### config.mk
export PLATFORM = asap7
export DESIGN_NAME = div_seq_flat
export DESIGN_NICKNAME = d
export VERILOG_FILES = /design/src/rtl/div_seq_if.sv /design/src/rtl/div_seq.sv /design/src/flat_wrapper.sv
export SDC_FILE = /design/constraint.sdc
export NUM_CORES = 1
export LEC_CHECK = 0
export BUFFER_PORTS_ARGS = -buffer_cell BUFx2_ASAP7_75t_R
export CAP_MARGIN = 10
export CELL_PAD_IN_SITES_DETAIL_PLACEMENT = 1
export CELL_PAD_IN_SITES_GLOBAL_PLACEMENT = 2
export CORE_ASPECT_RATIO = 0.75
export CORE_MARGIN = 1.5
export CORE_UTILIZATION = 40
export CORNER = BC
export DETAILED_ROUTE_END_ITERATION = 8
export PLACE_DENSITY = 0.92
export SLEW_MARGIN = 0
export SYNTH_ARGS = -nofsm -noshare
export SYNTH_HDL_FRONTEND = slang
export SYNTH_SLANG_ARGS = --single-unit
### constraint.sdc
# times in ps, capacitances in fF
create_clock -name clk -period 550 [get_ports clk]
set_input_delay 55 -clock clk [delete_from_list [all_inputs] [get_ports clk]]
set_output_delay 55 -clock clk [all_outputs]
set_load 5 [all_outputs]
### src/rtl/div_seq_if.sv
// Handshake and data bundle for the sequential divider.
// The master issues start with a/b; the slave returns q/r/dz with busy/done.
interface div_seq_if #(
    parameter int DW = 8,
    parameter int VW = 4
);
    logic          start;
    logic [DW-1:0] a;
    logic [VW-1:0] b;
    logic          busy;
    logic          done;
    logic [DW-1:0] q;
    logic [VW-1:0] r;
    logic          dz;

    modport master (
        output start, a, b,
        input  busy, done, q, r, dz
    );

    modport slave (
        input  start, a, b,
        output busy, done, q, r, dz
    );
endinterface

### src/rtl/div_seq.sv
// Sequential restoring divider: DW-bit dividend / VW-bit divisor.
// One quotient bit per cycle, with a start/busy/done handshake.
module div_seq #(
    parameter int DW = 8,
    parameter int VW = 4
) (
    input  logic     clk,
    input  logic     rst,
    div_seq_if.slave bus
);
    localparam int CW = $clog2(DW + 1);

    typedef enum logic [1:0] {IDLE, RUN, ZDIV, DONE} state_t;

    state_t        state_reg, state_next;
    logic [DW-1:0] a_reg;
    logic [VW-1:0] b_reg;
    logic [VW:0]   r_reg;
    logic [CW-1:0] cnt_reg;
    logic [DW-1:0] q_reg;
    logic [VW-1:0] rem_reg;
    logic          dz_reg;

    logic [VW:0]   shifted;
    logic [VW:0]   trial;
    logic          ge;
    logic [VW:0]   r_step;
    logic [DW-1:0] a_step;

    // The partial remainder stays below b, so its top bit is always zero
    // before the shift; that frees room for the incoming dividend bit.
    always_comb begin
        shifted = {r_reg[VW-1:0], a_reg[DW-1]};
        ge      = (shifted >= {1'b0, b_reg});
        trial   = shifted - {1'b0, b_reg};
        r_step  = ge ? trial : shifted;
        a_step  = {a_reg[DW-2:0], ge};
    end

    always_ff @(posedge clk) begin
        if (rst) state_reg <= IDLE;
        else     state_reg <= state_next;
    end

    always_comb begin
        state_next = state_reg;
        case (state_reg)
            IDLE: if (bus.start) state_next = (bus.b != '0) ? RUN : ZDIV;
            RUN:  if (cnt_reg == CW'(1)) state_next = DONE;
            ZDIV: state_next = DONE;
            DONE: state_next = IDLE;
            default: state_next = IDLE;
        endcase
    end

    always_ff @(posedge clk) begin
        if (rst) begin
            a_reg   <= '0;
            b_reg   <= '0;
            r_reg   <= '0;
            cnt_reg <= '0;
            q_reg   <= '0;
            rem_reg <= '0;
            dz_reg  <= 1'b0;
        end else begin
            case (state_reg)
                IDLE: begin
                    if (bus.start) begin
                        a_reg   <= bus.a;
                        b_reg   <= bus.b;
                        r_reg   <= '0;
                        cnt_reg <= CW'(DW);
                    end
                end
                RUN: begin
                    a_reg   <= a_step;
                    r_reg   <= r_step;
                    cnt_reg <= cnt_reg - CW'(1);
                    // Results are published only on the final step.
                    if (cnt_reg == CW'(1)) begin
                        q_reg   <= a_step;
                        rem_reg <= r_step[VW-1:0];
                        dz_reg  <= 1'b0;
                    end
                end
                ZDIV: begin
                    q_reg   <= '1;
                    rem_reg <= '1;
                    dz_reg  <= 1'b1;
                end
                default: ;
            endcase
        end
    end

    assign bus.busy = (state_reg != IDLE);
    assign bus.done = (state_reg == DONE);
    assign bus.q    = q_reg;
    assign bus.r    = rem_reg;
    assign bus.dz   = dz_reg;
endmodule

### src/flat_wrapper.sv
// flat-port wrapper written by rule: the top's interface ports become plain ports
module div_seq_flat 
#(
    parameter int DW = 8,
    parameter int VW = 4
)
  (clk, rst, bus_start, bus_a, bus_b, bus_busy, bus_done, bus_q, bus_r, bus_dz);
  div_seq_if #(.DW(DW), .VW(VW)) bus_i ();
  input  logic clk;
  input  logic rst;
  input wire logic [$bits(bus_i.start)-1:0] bus_start;
  input wire logic [$bits(bus_i.a)-1:0] bus_a;
  input wire logic [$bits(bus_i.b)-1:0] bus_b;
  output wire logic [$bits(bus_i.busy)-1:0] bus_busy;
  output wire logic [$bits(bus_i.done)-1:0] bus_done;
  output wire logic [$bits(bus_i.q)-1:0] bus_q;
  output wire logic [$bits(bus_i.r)-1:0] bus_r;
  output wire logic [$bits(bus_i.dz)-1:0] bus_dz;
  assign bus_i.start = bus_start;
  assign bus_i.a = bus_a;
  assign bus_i.b = bus_b;
  assign bus_busy = bus_i.busy;
  assign bus_done = bus_i.done;
  assign bus_q = bus_i.q;
  assign bus_r = bus_i.r;
  assign bus_dz = bus_i.dz;
  div_seq #(.DW(DW), .VW(VW)) u_core (.clk(clk), .rst(rst), .bus(bus_i));
endmodule
==> results of run 1 <==
==> metrics by stage <==
stage / power [W] / hold slack, ps
3_3_place_gp: 0.000189 / 40.8
6_report: 0.000250 / 34.6
5_1_grt: 0.000257 / 32.4
3_5_place_dp: 0.000190 / 41.2
4_1_cts: 0.000250 / 33.8
2_1_floorplan: 0.000183 / 39.1
==> routing by layer <==
metal | up-vias | share of wire (%)
M2 | 1074 | 49
M5 | 0 | 3.4
M3 | 85 | 42
M6 | 0 | 0
M7 | - | 0
M1 | 801 | -
M4 | 22 | 5.9
==> worst paths after layout <==
| path | start | endpoint | slack [ps] | cells after the start |
|---|---|---|---|---|
| max reg2reg | u_core.state_reg[0] | u_core.bus.q[3] | 317 | 5 |
| min reg2reg | u_core.bus.dz | u_core.bus.dz | 43 | 1 |
| min | bus_b[0] | u_core.b_reg[0] | 35 | 2 |
| max | u_core.state_reg[1] | bus_busy | 313 | 2 |
==> layout by cell type, fill, tap and decap left out, drive strengths merged <==
master and instances:
OA21 12, AO22 1, OA22 1, AOI21 6, XNOR2 4, DFFHQN 35
AOI22 1, OR4 1, AND4 2, BUF 35, OA211 9, NOR3 1
AND5 3, AND3 16, AND2 12, NAND2 14, AO32 1, OR5 1
OAI21 2, NAND3 1, INV 39, NOR2 7, OR3 3, AO211 1
FA 1, AOI211 11, AO21 15, AO221 6, OR2 5
==> critical path, stage by stage (launching register included) <==
cell and delay [ps]:
DFFHQNx1 80, NAND2x1 35, BUFx2 26
==> cells by family (layout without fill, tap and decap cells) <==
kind of cell / after synthesis / count (layout) / share of synthesized area [%]
AND/OR/NAND/NOR: 66 / 66 / 22.1
AO/OA/AOI/OAI: 66 / 66 / 28.3
XOR/XNOR: 4 / 4 / 2.29
adder cells (fa/ha/maj): 1 / 1 / 0.714
flip-flops: 35 / 35 / 35.7
buffers and inverters: 52 / 74 / 10.9
==> power by group <==
part	internal (W)	switching, W	total, W
logic	0.0000319	0.0000357	0.0000676
registers	0.000108	0.0000102	0.000118
clock network	0.0000272	0.0000365	0.0000637
total	0.000167	0.0000825	0.000250
==> final cells by class <==
type                       instances  area (sq um)
multi-input combinational        137          15.3
inverter                          37          1.68
fill                             472          36.7
clock buffer                       6         0.598
tap                               52          1.52
clock inverter                     2         0.175
timing repair buffer              29          2.11
sequential                        35          10.2
==> metrics.yaml, run 1 <==
clock_network:
  cts_buffer_depth: 2
  worstSkewPairLatency_ps: 39
  postCtsSetupBuffers: 0
  cts_tree: "done"
  clk_pin_slew_ps: 27
  cts_root_buffer: "BUFx2"
  cts_resized: 0
  htree_num_levels: 2
  numCtsBuffers: 5
  numClockSinks: 35
  cts_hold_buf: 0
finish:
  syn_to_final_growth_pct: 10.4
  finalInstanceArea_sq_um: 31.6
  fin_util_pct: 46.2
  stdcell_count: 298
  antennaDiodeCount: 0
  layout.nets: 261
  drive_gt1_share_pct: 34.1
logic_synthesis:
  synth_seq_cells: 35
  syn_area_per_cell_sq_um: 0.128
  netlist_area_sq_um: 28.6
  synth-seq-area-share_pct: 35.7
  synth_area_leader_cell: "DFFHQNx1"
  netlist.area_leader.share_pct: 35.7
  syn_nets: 240
  yosys-top-cells-area: "DFFHQNx1 36%, AOI211x1 6.7%, INVx1 5.4%"
  synthFlopType: "DFFHQNx1"
  postSynthCellCount: 224
  yosysUniqueCellTypes: 37
  async_flop_share_pct: 0
  synth_common_cells: "35 x DFFHQNx1, 35 x INVx1, 16 x AND3x1"
  ys.warnings.count: 1
global_route:
  grtUsagem2_pct: 13.2
  grt_pass1_vias: 1904
  grt_usage_pct: 5.30
  grt_max_degree: 26
  grt_use_m4_pct: 1.74
  gr-usage-m3_pct: 9.17
  grt_pass1_wl_microns: 920
  grt_remaining_overflow: 0
  grt.busiest_layer: "M2"
status:
  status: "finished, final reports clean"
placement:
  place_area_sq_um: 30.8
  portBuffers: 29
  gp_congestion: 0.525
  hpwl_microns: 423
  dp_slack_ps: 320
  place_inst: 290
route:
  wl_m4_microns: 33
  wl_m3_microns: 232
  vias: 1982
  viasPerCell: 6.65
  route.detailed.drc: 0
  drt-m2-wl_microns: 272
  drt.antenna.violating_nets: 0
  wirelength_microns: 558
  dr.first_iter.drc_count: 46
  dr.pass1.iters: 2
  post_drt_wl_per_cell_microns: 1.87
timing:
  fin_setup_tns_ps: 0
  fin_ws_ps: 313
  finalMaxSlewViolations: 0
  min_period_ps: 237
  clock_skew_ps: 3.07
  max-slew-margin-rel_pct: 67.4
  finalHoldViolations: 0
  setup_violations: 0
  finalCritPeriodShare_pct: 43.1
  clock.fmax_mhz: 4220
  rsz0062_at_grt: "no"
  tightest_slew_ps: 104
floorplanning:
  rows: 26
  die_w_microns: 12.8
  io_pins: 30
  core-area_sq_um: 68.2
  die_h_microns: 10.3
  die-area_sq_um: 132
  start_util_pct: 41.9
power_and_ir_drop:
  power.density_nw_per_um2: 7910
  p_leak_nw: 18.2
  ir_worst_vdd_mv: 1.63
setup_path:
  required_ps: 495
  path_class: "reg2out"
  cp.arrival_ps: 182
  critical_path_peak_fanout: 17
  endpoint_kind: "output port"
  cp-start-kind: "flop"
worst_hold_path:
  min_path_type: "in2reg"
job:
  cap_violations: 0
(Power assumes the default switching activity.)
==> run 2: changes to the inputs <==
--- a/config.mk
+++ b/config.mk
@@ -11,10 +11,10 @@
 export CELL_PAD_IN_SITES_GLOBAL_PLACEMENT = 2
 export CORE_ASPECT_RATIO = 0.75
 export CORE_MARGIN = 1.5
-export CORE_UTILIZATION = 40
+export CORE_UTILIZATION = 34
 export CORNER = BC
 export DETAILED_ROUTE_END_ITERATION = 8
-export PLACE_DENSITY = 0.92
+export PLACE_DENSITY = 0.85
 export SLEW_MARGIN = 0
 export SYNTH_ARGS = -nofsm -noshare
 export SYNTH_HDL_FRONTEND = slang
==> constraint.sdc (replaced) <==
# times in ps, capacitances in fF
create_clock -name clk -period 190 [get_ports clk]
set_input_delay 19 -clock clk [delete_from_list [all_inputs] [get_ports clk]]
set_output_delay 19 -clock clk [all_outputs]
set_load 5 [all_outputs]
==> run 2 against run 1 <==
  * Total power rose to 3.0 times the previous value
  * Global-route usage fell by 0.11 points
  * Routed wire length rose by 9.9%
  * Sequential power grew to 2.8 times the previous value
  * Highest routed layer unchanged
  * First-iteration DRC count shrank 37%
  * Combinational power rose to 3.3 times the previous value
  * Clock skew increased by 0.32 ps
  * Die area rose by 13%
  * Cell area is 6.3% higher
==> metrics.yaml, run 2 (synthesis results as in run 1) <==
timing:
  setup_violations: 0  # unchanged
  finalCritPeriodShare_pct: 96.4
  min_period_ps: 183
  max-slew-margin-rel_pct: 83.4  # +16 points
  finalHoldViolations: 0  # unchanged
  rsz0062_at_grt: "no"
  clock.fmax_mhz: 5460
  clock_skew_ps: 3.38  # +0.315 ps
  finalMaxSlewViolations: 0  # unchanged
  tightest_slew_ps: 53.3  # -50.9 ps
  fin_setup_tns_ps: 0  # unchanged
  fin_ws_ps: 6.79  # -306 ps
floorplanning:
  die_w_microns: 13.6  # +6.5%
  die-area_sq_um: 149  # +13%
  start_util_pct: 35.9  # -6.0 points
  io_pins: 30  # unchanged
  core-area_sq_um: 79.6  # +17%
  die_h_microns: 10.9  # +6.0%
  rows: 28  # +7.7%
finish:
  antennaDiodeCount: 0  # unchanged
  fill_cells: 535  # +13%
  syn_to_final_growth_pct: 17.3
  final_common_cell: "BUFx2"
  drive_gt1_share_pct: 39.6  # +5.4 points
  layout.nets: 283  # +8.4%
  ff_latch_area_sq_um: 10.2  # unchanged
  multi_input_area_sq_um: 15.3  # unchanged
  final_cell_mix: "39 x BUFx2, 35 x INVx1, 35 x DFFHQNx1, 16 x AND3x1, 16 x BUFx3"
clock_network:
  htree_num_levels: 2  # unchanged
  numClockSinks: 35  # unchanged
  clk_pin_slew_ps: 27  # about the same
  cts_root_buffer: "BUFx2"
  cts_buffer_depth: 2  # unchanged
  numCtsBuffers: 5  # unchanged
  worstSkewPairLatency_ps: 40  # about the same
  cts_tree: "done"
global_route:
  grt_pass1_wl_microns: 983  # +6.8%
  grt_remaining_overflow: 0  # unchanged
  grt_max_degree: 17  # -35%
  grt_usage_pct: 5.20  # -0.11 points
  grt_pass1_vias: 1995  # +4.8%
route:
  wirelength_microns: 613  # +9.9%
  dr.first_iter.drc_count: 29  # -37%
  drt.antenna.violating_nets: 0  # unchanged
  viasPerCell: 6.46  # -2.8%
  vias: 2094  # +5.7%
  wl_m4_microns: 47  # +42%
  route.detailed.drc: 0  # unchanged
  post_drt_wl_per_cell_microns: 1.89  # +1.0%
  dr.pass1.iters: 2  # unchanged
  drt-m2-wl_microns: 283  # +4.0%
  wl_m3_microns: 258  # +11%
job:
  cap_violations: 0  # unchanged
setup_path:
  endpoint_kind: "output port"
  required_ps: 171  # -324 ps
  r2r_cells: 7  # +2
  critical_path_peak_fanout: 16  # -1
  cp.arrival_ps: 164  # -18 ps
  r2r_slack_ps: 11  # -306 ps
  cp-startpoint: "u_core.state_reg[1]"
  path_class: "reg2out"
  cp-start-kind: "flop"
  cp-endpoint: "bus_busy"
  rr_endpoint: "u_core.r_reg[2]"
  rr_startpoint: "u_core.b_reg[0]"
placement:
  gp_congestion: 0.521  # -0.74%
  hpwl_microns: 481  # +14%
  dp_slack_ps: 8.06  # -312 ps
  portBuffers: 29  # unchanged
power_and_ir_drop:
  p_leak_nw: 20.3  # +11%
  power.density_nw_per_um2: 22200  # +180%
  ir_worst_vdd_mv: 5.74  # +250%
worst_hold_path:
  min_path_type: "in2reg"
status:
  status: "finished, final reports clean"
==> run 2: cell count changes in the layout (fill, tap and decap cells not counted) <==
| cell | before | now |
|---|---|---|
| BUFx2 | 34 | 39 |
| BUFx3 | 0 | 16 |
| BUFx4f | 0 | 1 |
==> run 2: cell type report <==
| class | instances | area share, % |
|---|---|---|
| Clock inverter | 2 | 0.522 |
| Timing Repair Buffer | 51 | 11.9 |
| Clock buffer | 6 | 1.78 |
| Multi-Input combinational cell | 137 | 45.5 |
| Sequential cell | 35 | 30.4 |
| Inverter | 37 | 5.00 |
| Tap cell | 56 | 4.87 |
==> run 2: worst min-delay path by stage <==
| stage | start | to | slack, ps | depth (start not counted) |
|---|---|---|---|---|
| floorplan | bus_b[0] | u_core.b_reg[0] | 30 | 1 |
| global placement | rst | u_core.state_reg[1] | 39 | 2 |
| detailed placement | rst | u_core.state_reg[1] | 39 | 2 |
| CTS | rst | u_core.state_reg[1] | 5 | 3 |
| global route | rst | u_core.state_reg[1] | 6 | 3 |
| finish | rst | u_core.state_reg[1] | 7 | 3 |
==> run 2: repair_timing <==
item | CTS | global route
setup buffers | 0 | 0
gates resized for setup | 0 | 1
endpoints found under the hold margin | 6 | 0
endpoints found under the setup margin | 0 | 1
hold buffers | 5 | 0
==> run 2: stage by stage <==
step	hold WS, ps	power, W	instances	area (sq um)	utilization, %
3_5_place_dp	39.4	0.000566	311	32.4	40.7
4_1_cts	5.42	0.000745	324	33.5	42.1
6_report	6.96	0.000744	324	33.5	42.1
3_3_place_gp	39.1	0.000564	311	32.4	40.7
2_1_floorplan	30.1	0.000528	224	28.6	-
5_1_grt	5.51	0.000766	324	33.5	42.1
==> run 2: report_power, final <==
group	total (W)	internal (W)	switching (W)	leakage [nW]
clock network	0.000187	0.0000788	0.000108	0.576
registers	0.000335	0.000312	0.0000227	5.68
logic	0.000222	0.000106	0.000116	14.0
total	0.000744	0.000497	0.000247	20.3
==> run 2: metal layers <==
metal  up-vias  global-route usage [%]  part of all wire, %
M6           0                       0                    0
M2        1123                    13.1                   46
M5           0                    2.04                  3.8
M4          20                    1.97                  7.7
M1         845                       -                    -
M7           -                       0                    0
M3         106                    8.53                   42
==> run 2: worst max-delay path, stage by stage (launching register included) <==
cell and delay [ps]:
DFFHQNx1 50, BUFx4f 25, NAND2x1 21, BUFx2 24
